===== config.mk =====
export PLATFORM = ihp-sg13g2
export DESIGN_NAME = multi_filter_processing_element
export DESIGN_NICKNAME = d
export VERILOG_FILES = /design/src/rtl/multi_filter_processing_element.sv
export SDC_FILE = /design/constraint.sdc
export NUM_CORES = 2
export LEC_CHECK = 0
export ABC_AREA = 1
export BUFFER_PORTS_ARGS = -buffer_cell sg13g2_buf_2
export CORE_ASPECT_RATIO = 1.2
export CORE_UTILIZATION = 41
export DETAILED_ROUTE_END_ITERATION = 10
export GPL_TIMING_DRIVEN = 0
export PLACE_DENSITY = 0.62
export SLEW_MARGIN = 5
export SYNTH_ARGS = -nofsm -noshare
export SYNTH_HDL_FRONTEND = slang
export SYNTH_SLANG_ARGS = --single-unit

===== constraint.sdc =====
create_clock -name clk -period 4.6 [get_ports clk]
set_input_delay 0.92 -clock clk [delete_from_list [all_inputs] [get_ports clk]]
set_output_delay 0.92 -clock clk [all_outputs]
set_load 0.02 [all_outputs]

===== src/rtl/multi_filter_processing_element.sv =====
// 1-D convolution PE: loads NUM_FILTERS filters and one IFMap, streams one psum per (window, filter).
// Define PSUM_SAT_EN for saturating psum arithmetic; the default build wraps modulo 2^PSUM_WIDTH.
module multi_filter_processing_element #(
    parameter int DATA_WIDTH      = 16,
    parameter int PSUM_WIDTH      = 32,
    parameter int IFMAP_DEPTH     = 32,
    parameter int MAX_FILTER_SIZE = 8,
    parameter int NUM_FILTERS     = 4,
    parameter int STRIDE_WIDTH    = 3
) (
    input  logic                               clk,
    input  logic                               rst,
    input  logic                               start,
    input  logic [STRIDE_WIDTH-1:0]            stride_in,
    input  logic [$clog2(MAX_FILTER_SIZE):0]   filter_size_in,
    input  logic [$clog2(IFMAP_DEPTH):0]       ifmap_size_in,
    input  logic [$clog2(NUM_FILTERS):0]       num_filters_in,
    output logic                               ready,
    output logic                               done,
    output logic                               cfg_err,
    input  logic [DATA_WIDTH-1:0]              filter_data,
    input  logic                               filter_valid,
    output logic                               filter_ren,
    input  logic [DATA_WIDTH-1:0]              ifmap_data,
    input  logic                               ifmap_valid,
    output logic                               ifmap_ren,
    input  logic [PSUM_WIDTH-1:0]              psum_in_data,
    input  logic                               psum_in_valid,
    output logic                               psum_in_ren,
    output logic [PSUM_WIDTH-1:0]              psum_out_data,
    output logic                               psum_out_valid,
    input  logic                               psum_out_ready
);
    // state  | meaning
    // IDLE   | waiting for start, config checked here
    // LD_FLT | loading num_filters*filter_size filter words, filter-major
    // LD_IF  | loading ifmap_size IFMap words
    // MAC    | one tap per cycle for the current (window, filter)
    // ACC_IN | waiting for the upstream psum, adds it to the accumulator
    // OUT    | holding psum_out until accepted downstream
    // DONE   | one-cycle done pulse
    localparam int FS_W = $clog2(MAX_FILTER_SIZE) + 1;
    localparam int IS_W = $clog2(IFMAP_DEPTH) + 1;
    localparam int NF_W = $clog2(NUM_FILTERS) + 1;
    localparam int IA_W = $clog2(IFMAP_DEPTH);
    localparam int FA_W = $clog2(NUM_FILTERS * MAX_FILTER_SIZE);
    localparam int AW   = IS_W + 2;

    typedef enum logic [2:0] {
        S_IDLE, S_LD_FLT, S_LD_IF, S_MAC, S_ACC_IN, S_OUT, S_DONE
    } state_t;

    state_t r_state, w_state_nxt;

    logic [DATA_WIDTH-1:0]   r_filter [NUM_FILTERS*MAX_FILTER_SIZE];
    logic [DATA_WIDTH-1:0]   r_ifmap  [IFMAP_DEPTH];

    logic [STRIDE_WIDTH-1:0] r_stride;
    logic [FS_W-1:0]         r_fs, r_k;
    logic [IS_W-1:0]         r_is, r_ld_addr, r_win_base;
    logic [NF_W-1:0]         r_nf, r_f;
    logic [PSUM_WIDTH-1:0]   r_acc, r_psum_out;
    logic                    r_psum_valid, r_cfg_err;

    logic                          w_legal, w_flt_xfer, w_if_xfer, w_pin_xfer;
    logic                          w_k_last, w_f_last, w_win_last, w_ld_if_last;
    logic [FA_W-1:0]               w_flt_addr;
    logic [IA_W-1:0]               w_if_addr;
    logic signed [DATA_WIDTH-1:0]  w_if_word, w_flt_word;
    logic signed [2*DATA_WIDTH-1:0] w_prod;
    logic [PSUM_WIDTH-1:0]         w_prod_ext, w_acc_base, w_mac_next, w_psum_next;

    assign w_legal = (stride_in != '0)
                  && (filter_size_in != '0)
                  && (filter_size_in <= FS_W'(MAX_FILTER_SIZE))
                  && (IS_W'(filter_size_in) <= ifmap_size_in)
                  && (ifmap_size_in <= IS_W'(IFMAP_DEPTH))
                  && (num_filters_in != '0)
                  && (num_filters_in <= NF_W'(NUM_FILTERS));

    assign w_flt_xfer   = (r_state == S_LD_FLT) && filter_valid;
    assign w_if_xfer    = (r_state == S_LD_IF)  && ifmap_valid;
    assign w_pin_xfer   = (r_state == S_ACC_IN) && psum_in_valid;
    assign w_k_last     = (r_k == r_fs - FS_W'(1));
    assign w_f_last     = (r_f == r_nf - NF_W'(1));
    assign w_ld_if_last = (r_ld_addr == r_is - IS_W'(1));
    // The current window is the last one when the next window would run past the IFMap end.
    assign w_win_last   = (AW'(r_win_base) + AW'(r_stride) + AW'(r_fs)) > AW'(r_is);

    assign w_flt_addr = FA_W'(r_f) * FA_W'(MAX_FILTER_SIZE) + FA_W'(r_k);
    assign w_if_addr  = IA_W'(r_win_base) + IA_W'(r_k);
    assign w_if_word  = r_ifmap[w_if_addr];
    assign w_flt_word = r_filter[w_flt_addr];
    assign w_prod     = w_if_word * w_flt_word;
    assign w_prod_ext = PSUM_WIDTH'(w_prod);
    assign w_acc_base = (r_k == '0) ? '0 : r_acc;

`ifdef PSUM_SAT_EN
    logic                  r_sat;
    logic                  w_mac_keep, w_mac_ovf, w_psum_ovf;
    logic [PSUM_WIDTH:0]   w_mac_wide, w_psum_wide;

    function automatic logic [PSUM_WIDTH-1:0] f_clamp(input logic neg);
        return neg ? {1'b1, {(PSUM_WIDTH-1){1'b0}}} : {1'b0, {(PSUM_WIDTH-1){1'b1}}};
    endfunction

    // Once a (window, filter) result hits a rail it stays there until the next one starts.
    assign w_mac_keep  = (r_k != '0) && r_sat;
    assign w_mac_wide  = {w_acc_base[PSUM_WIDTH-1], w_acc_base} + {w_prod_ext[PSUM_WIDTH-1], w_prod_ext};
    assign w_mac_ovf   = w_mac_wide[PSUM_WIDTH] != w_mac_wide[PSUM_WIDTH-1];
    assign w_mac_next  = w_mac_keep ? r_acc :
                         w_mac_ovf  ? f_clamp(w_mac_wide[PSUM_WIDTH]) : w_mac_wide[PSUM_WIDTH-1:0];
    assign w_psum_wide = {r_acc[PSUM_WIDTH-1], r_acc} + {psum_in_data[PSUM_WIDTH-1], psum_in_data};
    assign w_psum_ovf  = w_psum_wide[PSUM_WIDTH] != w_psum_wide[PSUM_WIDTH-1];
    assign w_psum_next = r_sat      ? r_acc :
                         w_psum_ovf ? f_clamp(w_psum_wide[PSUM_WIDTH]) : w_psum_wide[PSUM_WIDTH-1:0];

    always_ff @(posedge clk) begin
        if (rst) begin
            r_sat <= 1'b0;
        end else if (r_state == S_MAC) begin
            r_sat <= w_mac_keep | w_mac_ovf;
        end
    end
`else
    assign w_mac_next  = w_acc_base + w_prod_ext;
    assign w_psum_next = r_acc + psum_in_data;
`endif

    always_ff @(posedge clk) begin
        if (rst) begin
            r_state <= S_IDLE;
        end else begin
            r_state <= w_state_nxt;
        end
    end

    always_comb begin
        w_state_nxt = r_state;
        case (r_state)
            S_IDLE:   if (start && w_legal) w_state_nxt = S_LD_FLT;
            S_LD_FLT: if (w_flt_xfer && w_k_last && w_f_last) w_state_nxt = S_LD_IF;
            S_LD_IF:  if (w_if_xfer && w_ld_if_last) w_state_nxt = S_MAC;
            S_MAC:    if (w_k_last) w_state_nxt = S_ACC_IN;
            S_ACC_IN: if (psum_in_valid) w_state_nxt = S_OUT;
            S_OUT:    if (psum_out_ready) w_state_nxt = (w_f_last && w_win_last) ? S_DONE : S_MAC;
            S_DONE:   w_state_nxt = S_IDLE;
            default:  w_state_nxt = S_IDLE;
        endcase
    end

    always_ff @(posedge clk) begin
        if (w_flt_xfer) r_filter[w_flt_addr] <= filter_data;
        if (w_if_xfer)  r_ifmap[r_ld_addr[IA_W-1:0]] <= ifmap_data;
    end

    always_ff @(posedge clk) begin
        if (rst) begin
            r_stride     <= '0;
            r_fs         <= '0;
            r_is         <= '0;
            r_nf         <= '0;
            r_k          <= '0;
            r_f          <= '0;
            r_ld_addr    <= '0;
            r_win_base   <= '0;
            r_acc        <= '0;
            r_psum_out   <= '0;
            r_psum_valid <= 1'b0;
            r_cfg_err    <= 1'b0;
        end else begin
            r_cfg_err <= (r_state == S_IDLE) && start && !w_legal;
            case (r_state)
                S_IDLE: begin
                    if (start && w_legal) begin
                        r_stride   <= stride_in;
                        r_fs       <= filter_size_in;
                        r_is       <= ifmap_size_in;
                        r_nf       <= num_filters_in;
                        r_k        <= '0;
                        r_f        <= '0;
                        r_ld_addr  <= '0;
                        r_win_base <= '0;
                    end
                end
                S_LD_FLT: begin
                    if (w_flt_xfer) begin
                        if (w_k_last) begin
                            r_k <= '0;
                            r_f <= w_f_last ? '0 : r_f + NF_W'(1);
                        end else begin
                            r_k <= r_k + FS_W'(1);
                        end
                    end
                end
                S_LD_IF: begin
                    if (w_if_xfer) r_ld_addr <= r_ld_addr + IS_W'(1);
                end
                S_MAC: begin
                    r_acc <= w_mac_next;
                    r_k   <= w_k_last ? '0 : r_k + FS_W'(1);
                end
                S_ACC_IN: begin
                    if (w_pin_xfer) begin
                        r_psum_out   <= w_psum_next;
                        r_psum_valid <= 1'b1;
                    end
                end
                S_OUT: begin
                    if (psum_out_ready) begin
                        r_psum_valid <= 1'b0;
                        if (w_f_last) begin
                            r_f        <= '0;
                            r_win_base <= r_win_base + IS_W'(r_stride);
                        end else begin
                            r_f <= r_f + NF_W'(1);
                        end
                    end
                end
                default: ;
            endcase
        end
    end

    assign ready          = (r_state == S_IDLE);
    assign done           = (r_state == S_DONE);
    assign cfg_err        = r_cfg_err;
    assign filter_ren     = (r_state == S_LD_FLT);
    assign ifmap_ren      = (r_state == S_LD_IF);
    assign psum_in_ren    = (r_state == S_ACC_IN);
    assign psum_out_data  = r_psum_out;
    assign psum_out_valid = r_psum_valid;

endmodule


==> results.md <==
- Run status: finished, violations left
- Failing checks: fanout limit, setup timing
- Share of the synthesized area in the top cell type: 0.4419
- Final hold violation count: 0
- Antenna violations before repair: 3
- Critical path launch point type: flop
- Cell count after synthesis: between 8k and 9k
- RD Place Congestion: around 0.57
- Largest net degree at the start of global routing: 17
- Slowest stage cell, crit path: nor4_2
- Pre-CTS WS: -4375 ps
- Synth Register Bits: between 1k and 1.5k
- Max-slew violations: 0
- Overall routing resource usage: 0.1451
- CTS tree: built
- Ratio of cells with drive above 1 in the final layout: 0.1117
- R2R depth: 55
- Post-DR vias/cell: 6.299
- Worst skew pair latency: approximately 470 ps
- Total Wirelength: ~400 mm
- Die Wd: approximately 540 um
- Layout fillers: about 18k
- Flop-to-flop setup slack: -1400 ps
- Ports: between 100 and 150
- Average wire per standard cell: roughly 37 um
- Final setup margin: -1405 ps
- Netlist Area Pre-Place: about 130000 sq um
- Hold_buf cts: 0
- Start of the worst register-to-register path: r_k[0]
- Layout Area Growth over Synthesis: 23.30%
- CP most frequent cell: buf_16
- DR iter-0 viols: 6129
- Slew @ Worst Pin: ~620 ps
- Worst Path Class, Setup: reg -> reg
- Final nets: about 11k
- Crit path DAT: 6310 ps
- Endpoint, Worst Hold: r_ifmap[26][5]
- Total CTS buffers: between 150 and 200
- Top post-synthesis cells by area: dfrbpq_1 44%, nand2_1 12%, o21ai_1 10%
- Worst Skew: a little under 60 ps
- CP top delay family: XOR/XNOR gates
- Synthesis Warnings: 1
- Tap cell count: 0
- First-pass GRT wire length: ~550 mm
- Vias in the first global route: 63.74k
- H-tree levels: 5
- Clock period minus worst slack: 6005 ps
- Max-fanout violation count: 1
- Post-route ant nets: 0
- Area leader, netlist: dfrbpq_1
- Buffers on Ports: around 120
- Max_slew headroom: 0.7510
- CP endpoint kind: flop
- Clock root buffer: buf_16
- Endpoints failing setup: 20
- Fmax: approximately 170 MHz
- Seq/Total Area, Yosys: 0.4419
- Final core occ: 0.5096
- Hpwl dp: between 300 and 400 mm
- RSZ-0062 raised after global routing: true
- RR Endpoint: r_acc[31]
- Clock Tree Buf Depth: 4
- Maxcap violations: 0
- Worst Hold Depth: 2
- Multi-input gate area: a little under 60000 sq um
- FF+latch area: around 55000 sq um
- Die footprint: roughly 350000 sq um
- Final worst-path cycle share: 1.305
- Worst hold path class: reg -> reg
- Worst endpoint required time: 4900 ps
- Worst path max stage delay: ~400 ps
- Via Count: 68.91k
- Initial DRT Pass Iterations: 5
- Rows: between 150 and 200
- Die Y: about 640 um
- Worst path buffer plus inverter count: 21
- CTS clock-pin slew for the worst setup and hold paths: around 30 ps
- Syn avg cell area: ~15 sq um
- Worst min-delay path startpoint: r_ifmap[26][5]
- Initial core utilization: 0.4133
- Core box area: slightly above 300000 sq um
- Crit Path Max Fanout: 8
- DRC: 0
- Remaining Overflow, GRT: 0
- Netlist cell types: 38
- CP startpoint: r_k[0]
- Clk sinks: around 1.1k
cells in the mapped netlist (all sizes together):
master / count
nand2: 2102
o21ai: 1397
dfrbpq: 1128
buf: 716
inv: 438
a21oi: 414
xnor2: 347
nand3: 343
nor2: 319
xor2: 312
nor2b: 309
a22oi: 248
and2: 158
nand2b: 113
a21o: 101
nor3: 35
mux2: 29
nand4: 23
nor4: 11
nand3b: 10
or2: 10
a221oi: 9
and3: 2
tiehi: 1
worst reg2reg max path: cells and delay by family, from the launching register on:
family          cells  stage delay, ps
compound gates      3             410
xor+xnor           11            1840
buf+inv            21            1620
flops               1             190
simple gates       20            1790
repair_timing:
| action | 4_1_cts | 5_1_grt |
|---|---|---|
| pin swaps | 202 | 194 |
| setup endpoints to repair | 287 | 29 |
| gates resized for setup | 512 | 152 |
| setup buffers | 232 | 146 |
layout make-up:
type,instances,area share
multi-input cells,6292,0.3821
flip-flops and latches,1128,0.3584
repair buffers,1037,0.06898
plain buffers,712,0.06074
clock buffers,203,0.05971
tie cells,1128,0.05309
inverters,438,0.01693
diodes,1,0.00003530
cell families (layout without fill, tap and decap cells):
group           Yosys count  count (layout)  synth area share
other cells               1            1129        0.00005804
buf+inv                1154            2390           0.09260
compound gates         2169            2169            0.1647
xor+xnor                659             659           0.07649
simple gates           3435            3435            0.2201
mux                      29              29          0.004208
flops                  1128            1128            0.4419
worst max-delay path by stage:
stage | cells past startpoint | endpoint | slack (ps)
4_1_cts | 60 | r_acc[31] | -1350
3_5_place_dp | 54 | r_acc[31] | -4370
3_3_place_gp | 46 | r_acc[31] | -1370
6_report | 55 | r_acc[31] | -1400
5_1_grt | 55 | r_acc[31] | -1710
2_1_floorplan | 52 | r_acc[31] | 160
sequential cells by signal, summed over array words and instances, names as in the netlist:
signal          cells
r_filter          512
r_ifmap           512
psum_out_data      32
r_acc              32
r_is                6
r_ld_addr           6
r_win_base          6
r_fs                4
r_k                 4
r_f                 3
r_nf                3
r_state             3
r_stride            3
cfg_err             1
psum_out_valid      1
through the flow:
stage               instance area [sq um]  hold slack (ps)  cells  setup TNS [ps]
floorplan                          133200            265.8   9702               0
global placement                   134400            275.2   9826          -17780
detailed placement                 138300            279.9  10370         -355630
CTS                                152200            286.9  10800          -15630
global route                       154200            296.6  10940          -23240
finish                             154200            285.6  10940          -17600
per-layer routing:
| layer | GRT usage | up-vias | routed length [um] |
|---|---|---|---|
| Metal5 | 0.0008156 | - | 1469 |
| Metal4 | 0.03440 | 148 | 50140 |
| Metal3 | 0.2153 | 3810 | 162800 |
| Metal2 | 0.3435 | 32400 | 187800 |
| Metal1 | - | 32550 | - |
cells in the final DEF (no fill, tap or decap), types with 3 or more instances in the layout:
cell,Yosys,routed
nand2_1,1984,1930
o21ai_1,1397,1397
tiehi,1,1128
dfrbpq_1,1128,1126
buf_1,443,1112
inv_1,408,399
a21oi_1,403,353
xnor2_1,347,347
nand3_1,343,343
xor2_1,312,312
buf_16,38,296
nor2b_1,295,284
nor2_1,297,264
buf_2,52,260
a22oi_1,248,248
nand2_2,118,172
and2_1,158,157
buf_4,81,148
buf_8,102,136
nand2b_1,102,101
a21o_1,101,96
a21oi_2,11,61
nor2_2,22,55
nor3_1,34,34
mux2_1,29,29
nor2b_2,14,25
nand4_1,23,23
inv_2,11,20
inv_8,11,12
nand2b_2,11,12
nand3b_1,10,10
a221oi_1,9,9
or2_1,10,9
nor4_2,2,8
inv_4,8,7
a21o_2,0,5
nor4_1,9,3
Power is left out: the tool's default activity adds up to more than one toggle a clock period on the data nets, which glitch-free logic cannot reach.
